File: src/rtl/ssg_pkg.sv
// ==== ssg_pkg : shared widths, PWM period and mix helper for the output path ====
// ==== rev 1.0 ====
`default_nettype none

package ssg_pkg;

  localparam int CH_WIDTH   = 6;
  localparam int NUM_CH     = 4;
  localparam int MIX_WIDTH  = CH_WIDTH + $clog2(NUM_CH);
  localparam int PWM_PERIOD = 256;

  typedef logic [MIX_WIDTH-1:0] mix_t;

  // Widening to MIX_WIDTH before adding keeps the carry; 4 x 63 = 252 fits without saturation.
  function automatic mix_t mix_attenuate(input logic [CH_WIDTH-1:0] c0,
                                         input logic [CH_WIDTH-1:0] c1,
                                         input logic [CH_WIDTH-1:0] c2,
                                         input logic [CH_WIDTH-1:0] c3,
                                         input logic [2:0]          vol);
    mix_t sum;
    sum = mix_t'(c0) + mix_t'(c1) + mix_t'(c2) + mix_t'(c3);
    return sum >> vol;
  endfunction

endpackage

`default_nettype wire

File: src/rtl/ssg_pwm_core.sv
// ==== ssg_pwm_core : free-running 256-cycle PWM counter, compare and period pulse ====
// ==== rev 1.0 ====
`default_nettype none

module ssg_pwm_core
  import ssg_pkg::*;
(
  input  logic                 clk,
  input  logic                 rst_n,
  input  logic                 enable_i,
  input  logic [MIX_WIDTH-1:0] duty_i,
  output logic                 boundary_o,
  output logic                 pwm_o,
  output logic                 period_start_o
);

  logic [MIX_WIDTH-1:0] cnt_q;
  logic [MIX_WIDTH-1:0] cnt_d;
  logic                 run_q;
  logic                 pwm_q;
  logic                 period_start_q;

  // A period begins on a wrap or on the first enabled edge after a stop.
  assign boundary_o = enable_i && (!run_q || (cnt_q == MIX_WIDTH'(PWM_PERIOD - 1)));

  always_comb begin
    cnt_d = '0;
    if (enable_i && !boundary_o) begin
      cnt_d = cnt_q + 1'b1;
    end
  end

  // duty_i is the duty in force for the cycle being registered, so a newly
  // loaded level already shapes the first cycle of its period.
  always_ff @(posedge clk or negedge rst_n) begin
    if (!rst_n) begin
      cnt_q          <= '0;
      run_q          <= 1'b0;
      pwm_q          <= 1'b0;
      period_start_q <= 1'b0;
    end else begin
      cnt_q          <= cnt_d;
      run_q          <= enable_i;
      pwm_q          <= enable_i && (cnt_d < duty_i);
      period_start_q <= boundary_o;
    end
  end

  assign pwm_o          = pwm_q;
  assign period_start_o = period_start_q;

endmodule

`default_nettype wire

File: src/rtl/ssg_mix_pwm.sv
// ==== ssg_mix_pwm : four-channel mix, one-deep pending buffer and PWM playout ====
// ==== rev 1.0 ====
`default_nettype none

module ssg_mix_pwm
  import ssg_pkg::*;
(
  input  logic                 clk,
  input  logic                 rst_n,
  input  logic [CH_WIDTH-1:0]  channel0_i,
  input  logic [CH_WIDTH-1:0]  channel1_i,
  input  logic [CH_WIDTH-1:0]  channel2_i,
  input  logic [CH_WIDTH-1:0]  channel3_i,
  input  logic [2:0]           volume_i,
  input  logic                 sample_valid_i,
  output logic                 sample_ready_o,
  input  logic                 enable_i,
  output logic                 pwm_o,
  output logic [MIX_WIDTH-1:0] mix_level_o,
  output logic                 period_start_o,
  output logic                 underrun_o
);

  logic [MIX_WIDTH-1:0] pending_q;
  logic [MIX_WIDTH-1:0] pending_d;
  logic [MIX_WIDTH-1:0] duty_q;
  logic [MIX_WIDTH-1:0] duty_d;
  logic                 pending_full_q;
  logic                 pending_full_d;
  logic                 ready_q;
  logic                 underrun_q;
  logic                 accept;
  logic                 boundary;
  logic                 load;

  // ready_q only rises when the buffer is empty, so accept and load never coincide.
  assign accept = sample_valid_i && ready_q;
  assign load   = boundary && pending_full_q;

  always_comb begin
    pending_d      = pending_q;
    pending_full_d = pending_full_q;
    duty_d         = duty_q;
    if (load) begin
      duty_d         = pending_q;
      pending_full_d = 1'b0;
    end
    if (accept) begin
      pending_d      = mix_attenuate(channel0_i, channel1_i, channel2_i, channel3_i, volume_i);
      pending_full_d = 1'b1;
    end
  end

  always_ff @(posedge clk or negedge rst_n) begin
    if (!rst_n) begin
      pending_q      <= '0;
      pending_full_q <= 1'b0;
      duty_q         <= '0;
      ready_q        <= 1'b0;
      underrun_q     <= 1'b0;
    end else begin
      pending_q      <= pending_d;
      pending_full_q <= pending_full_d;
      duty_q         <= duty_d;
      ready_q        <= !pending_full_d;
      underrun_q     <= boundary && !pending_full_q;
    end
  end

  ssg_pwm_core u_core (
    .clk            (clk),
    .rst_n          (rst_n),
    .enable_i       (enable_i),
    .duty_i         (duty_d),
    .boundary_o     (boundary),
    .pwm_o          (pwm_o),
    .period_start_o (period_start_o)
  );

  assign sample_ready_o = ready_q;
  assign mix_level_o    = duty_q;
  assign underrun_o     = underrun_q;

endmodule

`default_nettype wire

File: config.mk
export PLATFORM = ihp-sg13g2
export DESIGN_NAME = ssg_mix_pwm
export DESIGN_NICKNAME = d
export VERILOG_FILES = /design/src/rtl/ssg_pkg.sv /design/src/rtl/ssg_pwm_core.sv /design/src/rtl/ssg_mix_pwm.sv
export SDC_FILE = /design/constraint.sdc
export NUM_CORES = 1
export LEC_CHECK = 0
export BUFFER_PORTS_ARGS = -buffer_cell sg13g2_buf_1
export CAP_MARGIN = 20
export CORE_MARGIN = 30
export CORE_UTILIZATION = 50
export CTS_CLUSTER_SIZE = 8
export DETAILED_ROUTE_END_ITERATION = 7
export PLACE_DENSITY_LB_ADDON = 0.12
export SYNTH_ARGS = -nofsm -noshare
export SYNTH_HDL_FRONTEND = slang
export SYNTH_SLANG_ARGS = --single-unit
export TNS_END_PERCENT = 50
File: constraint.sdc
create_clock -name clk -period 5 [get_ports clk]
set_clock_uncertainty 0.15 [all_clocks]
set_input_delay 1 -clock clk [delete_from_list [all_inputs] [get_ports clk]]
set_output_delay 1 -clock clk [all_outputs]
set_load 0.01 [all_outputs]
==> impl_metrics.csv, run 1 <==
group,metric,value,unit
drt,viasPerCell,5.80,
clocking,clk_pin_slew,0.04,ns
synthesis,synth_mux_area_frac,0.0477,
critical_path,cpMaxStageDelayCell,"nor4_2",
status,status,"finished, final reports clean",
timing,finalHoldViolCount,0,
floorplanning,io_pins,43,
cells_and_area,fin_nets,393,
timing,slew_violations,0,
synthesis,synth_compound_gate_area_share,0.161,
floorplanning,die_w,152,um
timing,fin_crit_sh,0.575,
cells_and_area,antennaDiodeCount,0,
clocking,clock_latency,0.21,ns
clocking,cts_tree,"done",
timing,setup_tns,0,ns
synthesis,synth_top_flop_cell,"dfrbpq_1",
timing,drv_fanout,0,
drt,dr.pass1.iters,4,
critical_path,crit_buf_inv,1,
placement,post_dp_cell_area,4530,sq um
timing,hold-worst-slack,0.126,ns
cells_and_area,area_delta_synth_final,10.6,%
floorplanning,num_rows,24,
floorplanning,start_util,0.510,
critical_path,path_class,"in -> reg",
grt,antenna_found_initial,0,
drt,vias,2098,
critical_path,endpoint_kind,"flip-flop",
timing,fin_ws,2.13,ns
job,maxCapViolCount,0,
drt,drcViolationCount,0,
pwr,power,0.787,mW
drt,drt_iter0_drc,125,
clocking,htree_levels,3,
drt,wirelength,7680,um
cells_and_area,final_cell_mix,"buf_1 (49), nor2_1 (41), dfrbpq_1 (30)",
timing,max_slew_margin,0.877,
floorplanning,well_tap_count,0,
synthesis,postSynthCellCount,309,
placement,dp.final_hpwl,6520,um
synthesis,synth_xor_area_frac,0.124,
pwr,p_per_area,169,nW/um^2
critical_path,startpoint_type,"input pin",
cells_and_area,final_common_cell,"buf_1",
synthesis,ys_seq_area_frac,0.348,
clocking,postCtsSetupRepairBufs,0,
drt,ant_nets,0,
timing,fin_crit,2.87,ns
grt,overflow,0,
cells_and_area,drive_gt1_frac,0.0276,
timing,worst_pin_slew,0.308,ns
synthesis,synth_nets,340,
placement,place_inst,351,
placement,routabilityCongestion,0.504,
grt,grt_pass1_vias,2112,
synthesis,ys_warn_count,1,
critical_path,cpMostUsedCell,"xnor2_1",
clocking,postCtsHoldBufs,0,
synthesis,synthSimpleGateAreaFrac,0.275,
clocking,root_buffer,"buf_4",
grt,grt_max_degree,9,
floorplanning,core_area,8270,sq um
placement,port-buffer-count,42,
clocking,clockBufferDepth,2,
synthesis,synth_comb_area_leader,"simple AND/OR/NAND/NOR gates",
placement,pre_cts_ws,1.89,ns
clocking,cts-buffers-inserted,9,
critical_path,crit_chain,"buf_1, xnor2_1, xnor2_1, xnor2_1, or3_1, a21o_1, a221oi_1, o21ai_1, and4_1, nor4_2, nand4_1, nand4_1",
cells_and_area,final_cell_area,4670,sq um
timing,max_freq,0.348,GHz
timing,setup_viol,0,
drt,wl_per_cell,21.2,um
synthesis,ys_types,28,
floorplanning,die_h,152,um
grt,grt_pass1_wl,12500,um
timing,rsz0062_at_grt,"no",
pwr,leakage,235,nW
hold_path,hold_path.class,"reg -> reg",
critical_path,cp_top_family,"simple AND/OR/NAND/NOR gates",
pwr,ir_drop,1.88,mV
cells_and_area,final_cells,362,
critical_path,worstPathMaxFanout,7,
critical_path,crit_arrival,2.81,ns
grt,grt_usage,0.0463,
clocking,post_cts_resized,0,
critical_path,critPathRequiredTime,4.94,ns
synthesis,syn_area,4220,sq um
synthesis,syn_area_per_cell,13.7,sq um
synthesis,ys_seq_elements,30,
clocking,cts.sinks,30,
floorplanning,die-area,23100,sq um
critical_path,slowest_delay,0.23,ns
cells_and_area,final_util,0.564,
## cell families after synthesis
kind of cell | Yosys count
compound gates | 69
flops | 30
xor+xnor | 36
buf+inv | 32
mux | 10
simple gates | 132
## routing by layer
metal | vias up | part of all wire | wire length, um | global-route usage
Metal5 | - | 0 | 0 | 0
Metal3 | 27 | 0.36 | 2790 | 0.0599
Metal2 | 879 | 0.61 | 4680 | 0.134
Metal1 | 1192 | - | - | -
Metal4 | 0 | 0.027 | 210 | 0
## power by group
group	internal, mW	switching [mW]
sequential	0.406	0.0207
clock	0.0668	0.0528
combinational	0.106	0.135
## sequential cells by signal, indices dropped and copies added, names as in the netlist
name and flops:
u_core.pwm_o 1, mix_level_o 8, pending_full_q 1, u_core.cnt_q 8, sample_ready_o 1, u_core.period_start_o 1, underrun_o 1, pending_q 8
u_core.run_q 1
## Yosys cell counts (5+ instances only)
master | count | area, sq um
a21o_1 | 9 | 114
xor2_1 | 12 | 174
a21oi_1 | 27 | 245
nor3_1 | 5 | 45.4
nand4_1 | 8 | 87.1
a22oi_1 | 5 | 54.2
nand2_1 | 27 | 196
and2_1 | 7 | 63.5
nand3_1 | 13 | 118
nand2b_1 | 7 | 63.5
xnor2_1 | 24 | 348
nor2_1 | 41 | 298
inv_1 | 25 | 136
buf_1 | 7 | 50.8
dfrbpq_1 | 30 | 1470
mux2_1 | 9 | 163
o21ai_1 | 26 | 236
## final timing paths
kind	slack [ns]	cells past startpoint	startpoint	to
worst max-delay path	2.13	12	channel1_i[1]	pending_q[0]$_DFFE_PN0P_
max in group asynchronous	3.29	3	rst_n	u_core.cnt_q[5]$_DFF_PN0_
worst min register to register	0.13	1	pending_full_q$_DFF_PN0_	underrun_o$_DFF_PN0_
min in group asynchronous	0.90	1	rst_n	pending_full_q$_DFF_PN0_
worst max register to register	2.94	11	u_core.cnt_q[0]$_DFF_PN0_	u_core.pwm_o$_DFF_PN0_
worst min-delay path	0.13	1	pending_full_q$_DFF_PN0_	underrun_o$_DFF_PN0_
## worst reg2reg max path: stages, from the launching register on
cell,delay [ns]
dfrbpq_1,0.24
and4_1,0.27
a21o_1,0.19
nand2_1,0.28
a21oi_1,0.20
nor2_1,0.07
nor3_1,0.12
a221oi_1,0.07
a21oi_1,0.10
a21oi_1,0.05
o21ai_1,0.10
nand3_1,0.09
## area by class of cell
cell class / instances / area, sq um
clock inverter: 2 / 10.9
inverter: 25 / 136
fill: 516 / 3610
multi-input combinational: 247 / 2560
clock buffer: 9 / 131
timing repair buffer: 49 / 356
sequential: 30 / 1470
Note: power is estimated with default switching activity, not from simulation.
==> run 2, diff against run 1 <==
clock period = 2.5 ns   (was 5 ns; I/O delays follow)
==> impl_metrics.csv, run 2 (synthesis results as in run 1) <==
group,metric,value,unit
status,status,"finished, final reports clean",
drt,dr_wl_metal3,2800,um
grt,grt_max_degree,9,
critical_path,r2r_cells,11,
pwr,power,1.59,mW
placement,port-buffer-count,42,
timing,drv_fanout,0,
floorplanning,well_tap_count,0,
drt,highest_layer,"Metal4",
drt,viasPerCell,5.75,
critical_path,crit_arrival,2.21,ns
pwr,ir_drop,2.42,mV
floorplanning,die_h,152,um
critical_path,regToRegStartpoint,"u_core.cnt_q[0]$_DFF_PN0_",
grt,grt_pass1_vias,2188,
drt,metal2_length,4580,um
grt,grt_pass1_wl,12600,um
clocking,postCtsSetupRepairBufs,0,
pwr,leakage,234,nW
floorplanning,io_pins,43,
drt,dr.pass1.iters,4,
drt,vias,2132,
critical_path,startpoint_type,"input pin",
critical_path,cpMaxStageDelayCell,"nor4_2",
drt,ant_nets,0,
drt,wl_metal4,201,um
timing,hold-worst-slack,0.138,ns
critical_path,crit_buf_inv,1,
placement,pre_cts_ws,0.0371,ns
timing,setup_viol,0,
clocking,clock_latency,0.21,ns
placement,dp.final_hpwl,6470,um
timing,max_slew_margin,0.880,
job,maxCapViolCount,0,
floorplanning,num_rows,24,
timing,slew_violations,0,
cells_and_area,final_cell_area,4740,sq um
placement,routabilityCongestion,0.502,
clocking,clockBufferDepth,2,
floorplanning,core_area,8270,sq um
cells_and_area,antennaDiodeCount,0,
cells_and_area,drive_gt1_frac,0.0296,
pwr,p_per_area,336,nW/um^2
critical_path,cp_top_family,"simple AND/OR/NAND/NOR gates",
clocking,htree_levels,3,
grt,overflow,0,
timing,worst_pin_slew,0.300,ns
timing,setup_tns,0,ns
timing,max_freq,0.441,GHz
critical_path,endpoint_kind,"flip-flop",
cells_and_area,final_util,0.573,
timing,finalHoldViolCount,0,
drt,wl_per_cell,20.4,um
drt,wirelength,7580,um
clocking,post_cts_resized,0,
clocking,root_buffer,"buf_4",
timing,fin_ws,0.230,ns
clocking,clk_pin_slew,0.03,ns
timing,fin_crit,2.27,ns
cells_and_area,final_cells,371,
critical_path,slowest_delay,0.23,ns
clocking,cts.sinks,30,
clocking,postCtsHoldBufs,0,
clocking,cts-buffers-inserted,9,
cells_and_area,area_delta_synth_final,12.3,%
grt,antenna_found_initial,0,
cells_and_area,final_cell_mix,"buf_1 (57), nor2_1 (41), dfrbpq_1 (30)",
floorplanning,start_util,0.510,
critical_path,r2r-end,"u_core.pwm_o$_DFF_PN0_",
drt,drcViolationCount,0,
cells_and_area,final_common_cell,"buf_1",
drt,drt_iter0_drc,106,
critical_path,critPathRequiredTime,2.44,ns
critical_path,worstPathMaxFanout,4,
critical_path,critPathLaunch,"channel2_i[2]",
grt,grt_usage,0.0460,
placement,post_dp_cell_area,4600,sq um
placement,place_inst,360,
critical_path,crit_chain,"buf_1, xor2_1, xnor2_1, a21oi_1, nor4_1, o21ai_1, a221oi_1, o21ai_1, and4_1, nor4_2, nand4_1, nand4_1",
timing,fin_crit_sh,0.908,
floorplanning,die_w,152,um
hold_path,hold_path.class,"reg -> reg",
hold_path,hp-start,"pending_full_q$_DFF_PN0_",
critical_path,crit_path_end,"pending_q[0]$_DFFE_PN0P_",
clocking,cts_tree,"done",
critical_path,path_class,"in -> reg",
critical_path,cp.depth,12,
timing,rsz0062_at_grt,"no",
floorplanning,die-area,23100,sq um
cells_and_area,fin_nets,402,
critical_path,ff2ff_setup_slack,0.57,ns
[run 2: cell types whose count changed in the layout (fill, tap and decap cells not counted), sizes merged]
cell | before | now
buf | 58 | 67
[run 2: report_power, final]
| group | internal [mW] | switching (mW) | total [mW] |
|---|---|---|---|
| Clock | 0.133 | 0.104 | 0.237 |
| Combinational | 0.223 | 0.276 | 0.499 |
| Sequential | 0.812 | 0.0418 | 0.854 |
[run 2: area by class of cell]
class,instances,area (sq um)
Fill cell,499,3530
Multi-Input combinational cell,247,2560
Sequential cell,30,1470
Timing Repair Buffer,58,428
Inverter,25,136
Clock buffer,9,131
Clock inverter,2,10.9
[run 2: how the worst min path moves through the flow]
stage / slack (ns) / depth (start not counted) / end
floorplan: 0.09 / 1 / underrun_o$_DFF_PN0_
global placement: 0.10 / 1 / underrun_o$_DFF_PN0_
detailed placement: 0.12 / 1 / underrun_o$_DFF_PN0_
CTS: 0.14 / 1 / underrun_o$_DFF_PN0_
global route: 0.15 / 1 / underrun_o$_DFF_PN0_
finish: 0.14 / 1 / underrun_o$_DFF_PN0_
[run 2: worst register-to-register path: stages, from the launching register on]
cell and delay (ns):
dfrbpq_1 0.22, and4_1 0.17, a21oi_1 0.24, nand2_1 0.24, nor2_1 0.14, a22oi_1 0.09, nor3_1 0.12, a221oi_1 0.06
a21oi_1 0.11, a21oi_1 0.05, o21ai_1 0.10, nand3_1 0.09
[run 2: layer usage]
layer	up-vias	track usage
Metal4	0	0
Metal2	881	0.128
Metal3	40	0.0638
Metal5	-	0
Metal1	1211	-
==> run 3, diff against run 2 <==
REMOVE_ABC_BUFFERS = 1   (was not set)
==> impl_metrics.csv, run 3 (synthesis results as in run 1) <==
group,metric,value,unit
cells_and_area,final_common_cell,"buf_1",
pwr,power,1.58,mW
timing,rsz0062_at_grt,"no",
floorplanning,core_area,8270,sq um
timing,fin_ws,0.232,ns
pwr,leakage,235,nW
placement,place_inst,356,
grt,grt_max_degree,9,
timing,setup_tns,0,ns
placement,pre_cts_ws,0.0327,ns
grt,grt_usage,0.0459,
critical_path,startpoint_type,"input pin",
cells_and_area,final_util,0.568,
drt,drcViolationCount,0,
cells_and_area,antennaDiodeCount,0,
critical_path,critPathRequiredTime,2.44,ns
clocking,cts.sinks,30,
floorplanning,die_h,152,um
timing,max_slew_margin,0.883,
drt,wirelength,7560,um
critical_path,endpoint_kind,"flip-flop",
clocking,clk_pin_slew,0.04,ns
critical_path,r2r_cells,11,
hold_path,hold_path.class,"reg -> reg",
critical_path,slowest_delay,0.23,ns
floorplanning,io_pins,43,
drt,ant_nets,0,
critical_path,crit_arrival,2.21,ns
critical_path,ff2ff_setup_slack,0.59,ns
clocking,postCtsHoldBufs,0,
hold_path,holdPathStages,1,
drt,drt_iter0_drc,106,
cells_and_area,drive_gt1_frac,0.0272,
cells_and_area,fin_nets,398,
floorplanning,die-area,23100,sq um
hold_path,hp-start,"pending_full_q$_DFF_PN0_",
cells_and_area,final_cell_area,4700,sq um
timing,max_freq,0.441,GHz
timing,drv_fanout,0,
clocking,root_buffer,"buf_4",
floorplanning,start_util,0.510,
clocking,postCtsSetupRepairBufs,0,
timing,fin_crit_sh,0.907,
critical_path,regToRegStartpoint,"u_core.cnt_q[0]$_DFF_PN0_",
drt,vias,2123,
grt,antenna_found_initial,0,
timing,worst_pin_slew,0.293,ns
timing,slew_violations,0,
critical_path,path_class,"in -> reg",
timing,hold-worst-slack,0.115,ns
cells_and_area,final_cell_mix,"buf_1 (54), nor2_1 (41), dfrbpq_1 (30)",
clocking,post_cts_resized,0,
timing,finalHoldViolCount,0,
drt,wl_per_cell,20.6,um
placement,routabilityCongestion,0.501,
critical_path,cpMaxStageDelayCell,"nor4_2",
cells_and_area,final_cells,367,
status,status,"finished, final reports clean",
timing,setup_viol,0,
floorplanning,num_rows,24,
clocking,clock_latency,0.22,ns
floorplanning,die_w,152,um
drt,viasPerCell,5.78,
grt,grt_pass1_vias,2091,
clocking,cts_tree,"done",
pwr,ir_drop,1.77,mV
timing,fin_crit,2.27,ns
placement,dp.final_hpwl,6430,um
critical_path,r2r-end,"u_core.pwm_o$_DFF_PN0_",
placement,post_dp_cell_area,4560,sq um
cells_and_area,area_delta_synth_final,11.4,%
pwr,p_per_area,337,nW/um^2
clocking,cts-buffers-inserted,9,
critical_path,crit_chain,"buf_1, xor2_1, xnor2_1, a21oi_1, nor4_1, o21ai_1, a221oi_1, o21ai_1, and4_1, nor4_2, nand4_1, nand4_1",
job,maxCapViolCount,0,
clocking,clockBufferDepth,2,
grt,grt_pass1_wl,12300,um
placement,port-buffer-count,42,
floorplanning,well_tap_count,0,
critical_path,worstPathMaxFanout,4,
clocking,htree_levels,3,
hold_path,whs_endpoint,"underrun_o$_DFF_PN0_",
drt,dr.pass1.iters,4,
grt,overflow,0,
## run 3: cell types whose count changed in the layout (fill, tap and decap cells not counted)
cell,before,now
buf_1,57,54
buf_4,10,9
## run 3: metal layers
metal / wire, um / track usage / share of wire / up-vias
Metal2: 4590 / 0.131 / 0.61 / 888
Metal3: 2820 / 0.0605 / 0.37 / 30
Metal4: 157 / 0 / 0.021 / 0
Metal1: - / - / - / 1205
Metal5: 0 / 0 / 0 / -
## run 3: report_power, final
part           switching [mW]  total (mW)  internal (mW)
combinational           0.274       0.490          0.216
sequential             0.0391       0.851          0.812
clock                   0.109       0.242          0.134
## run 3: worst max-delay path by stage
stage,from,end,cells past startpoint
global placement,channel1_i[2],pending_q[0]$_DFFE_PN0P_,12
detailed placement,channel1_i[2],pending_q[0]$_DFFE_PN0P_,12
floorplan,channel2_i[1],pending_q[0]$_DFFE_PN0P_,11
CTS,channel1_i[2],pending_q[0]$_DFFE_PN0P_,12
finish,channel1_i[2],pending_q[0]$_DFFE_PN0P_,12
global route,channel2_i[2],pending_q[6]$_DFFE_PN0P_,12
## run 3: worst max-delay path: cells and delay by family
| kind | cells | cell delay [ns] |
|---|---|---|
| xor gates and xnor gates | 2 | 0.26 |
| AOI/OAI and AO/OA | 4 | 0.64 |
| and+or+nand+nor | 5 | 0.74 |
| buffers and inverters | 1 | 0.08 |
## run 3: final cells by class
type | instances | area [sq um]
inverter | 25 | 136
fill | 500 | 3570
timing repair buffer | 54 | 392
multi-input combinational | 247 | 2560
clock inverter | 2 | 10.9
sequential | 30 | 1470
clock buffer | 9 | 131
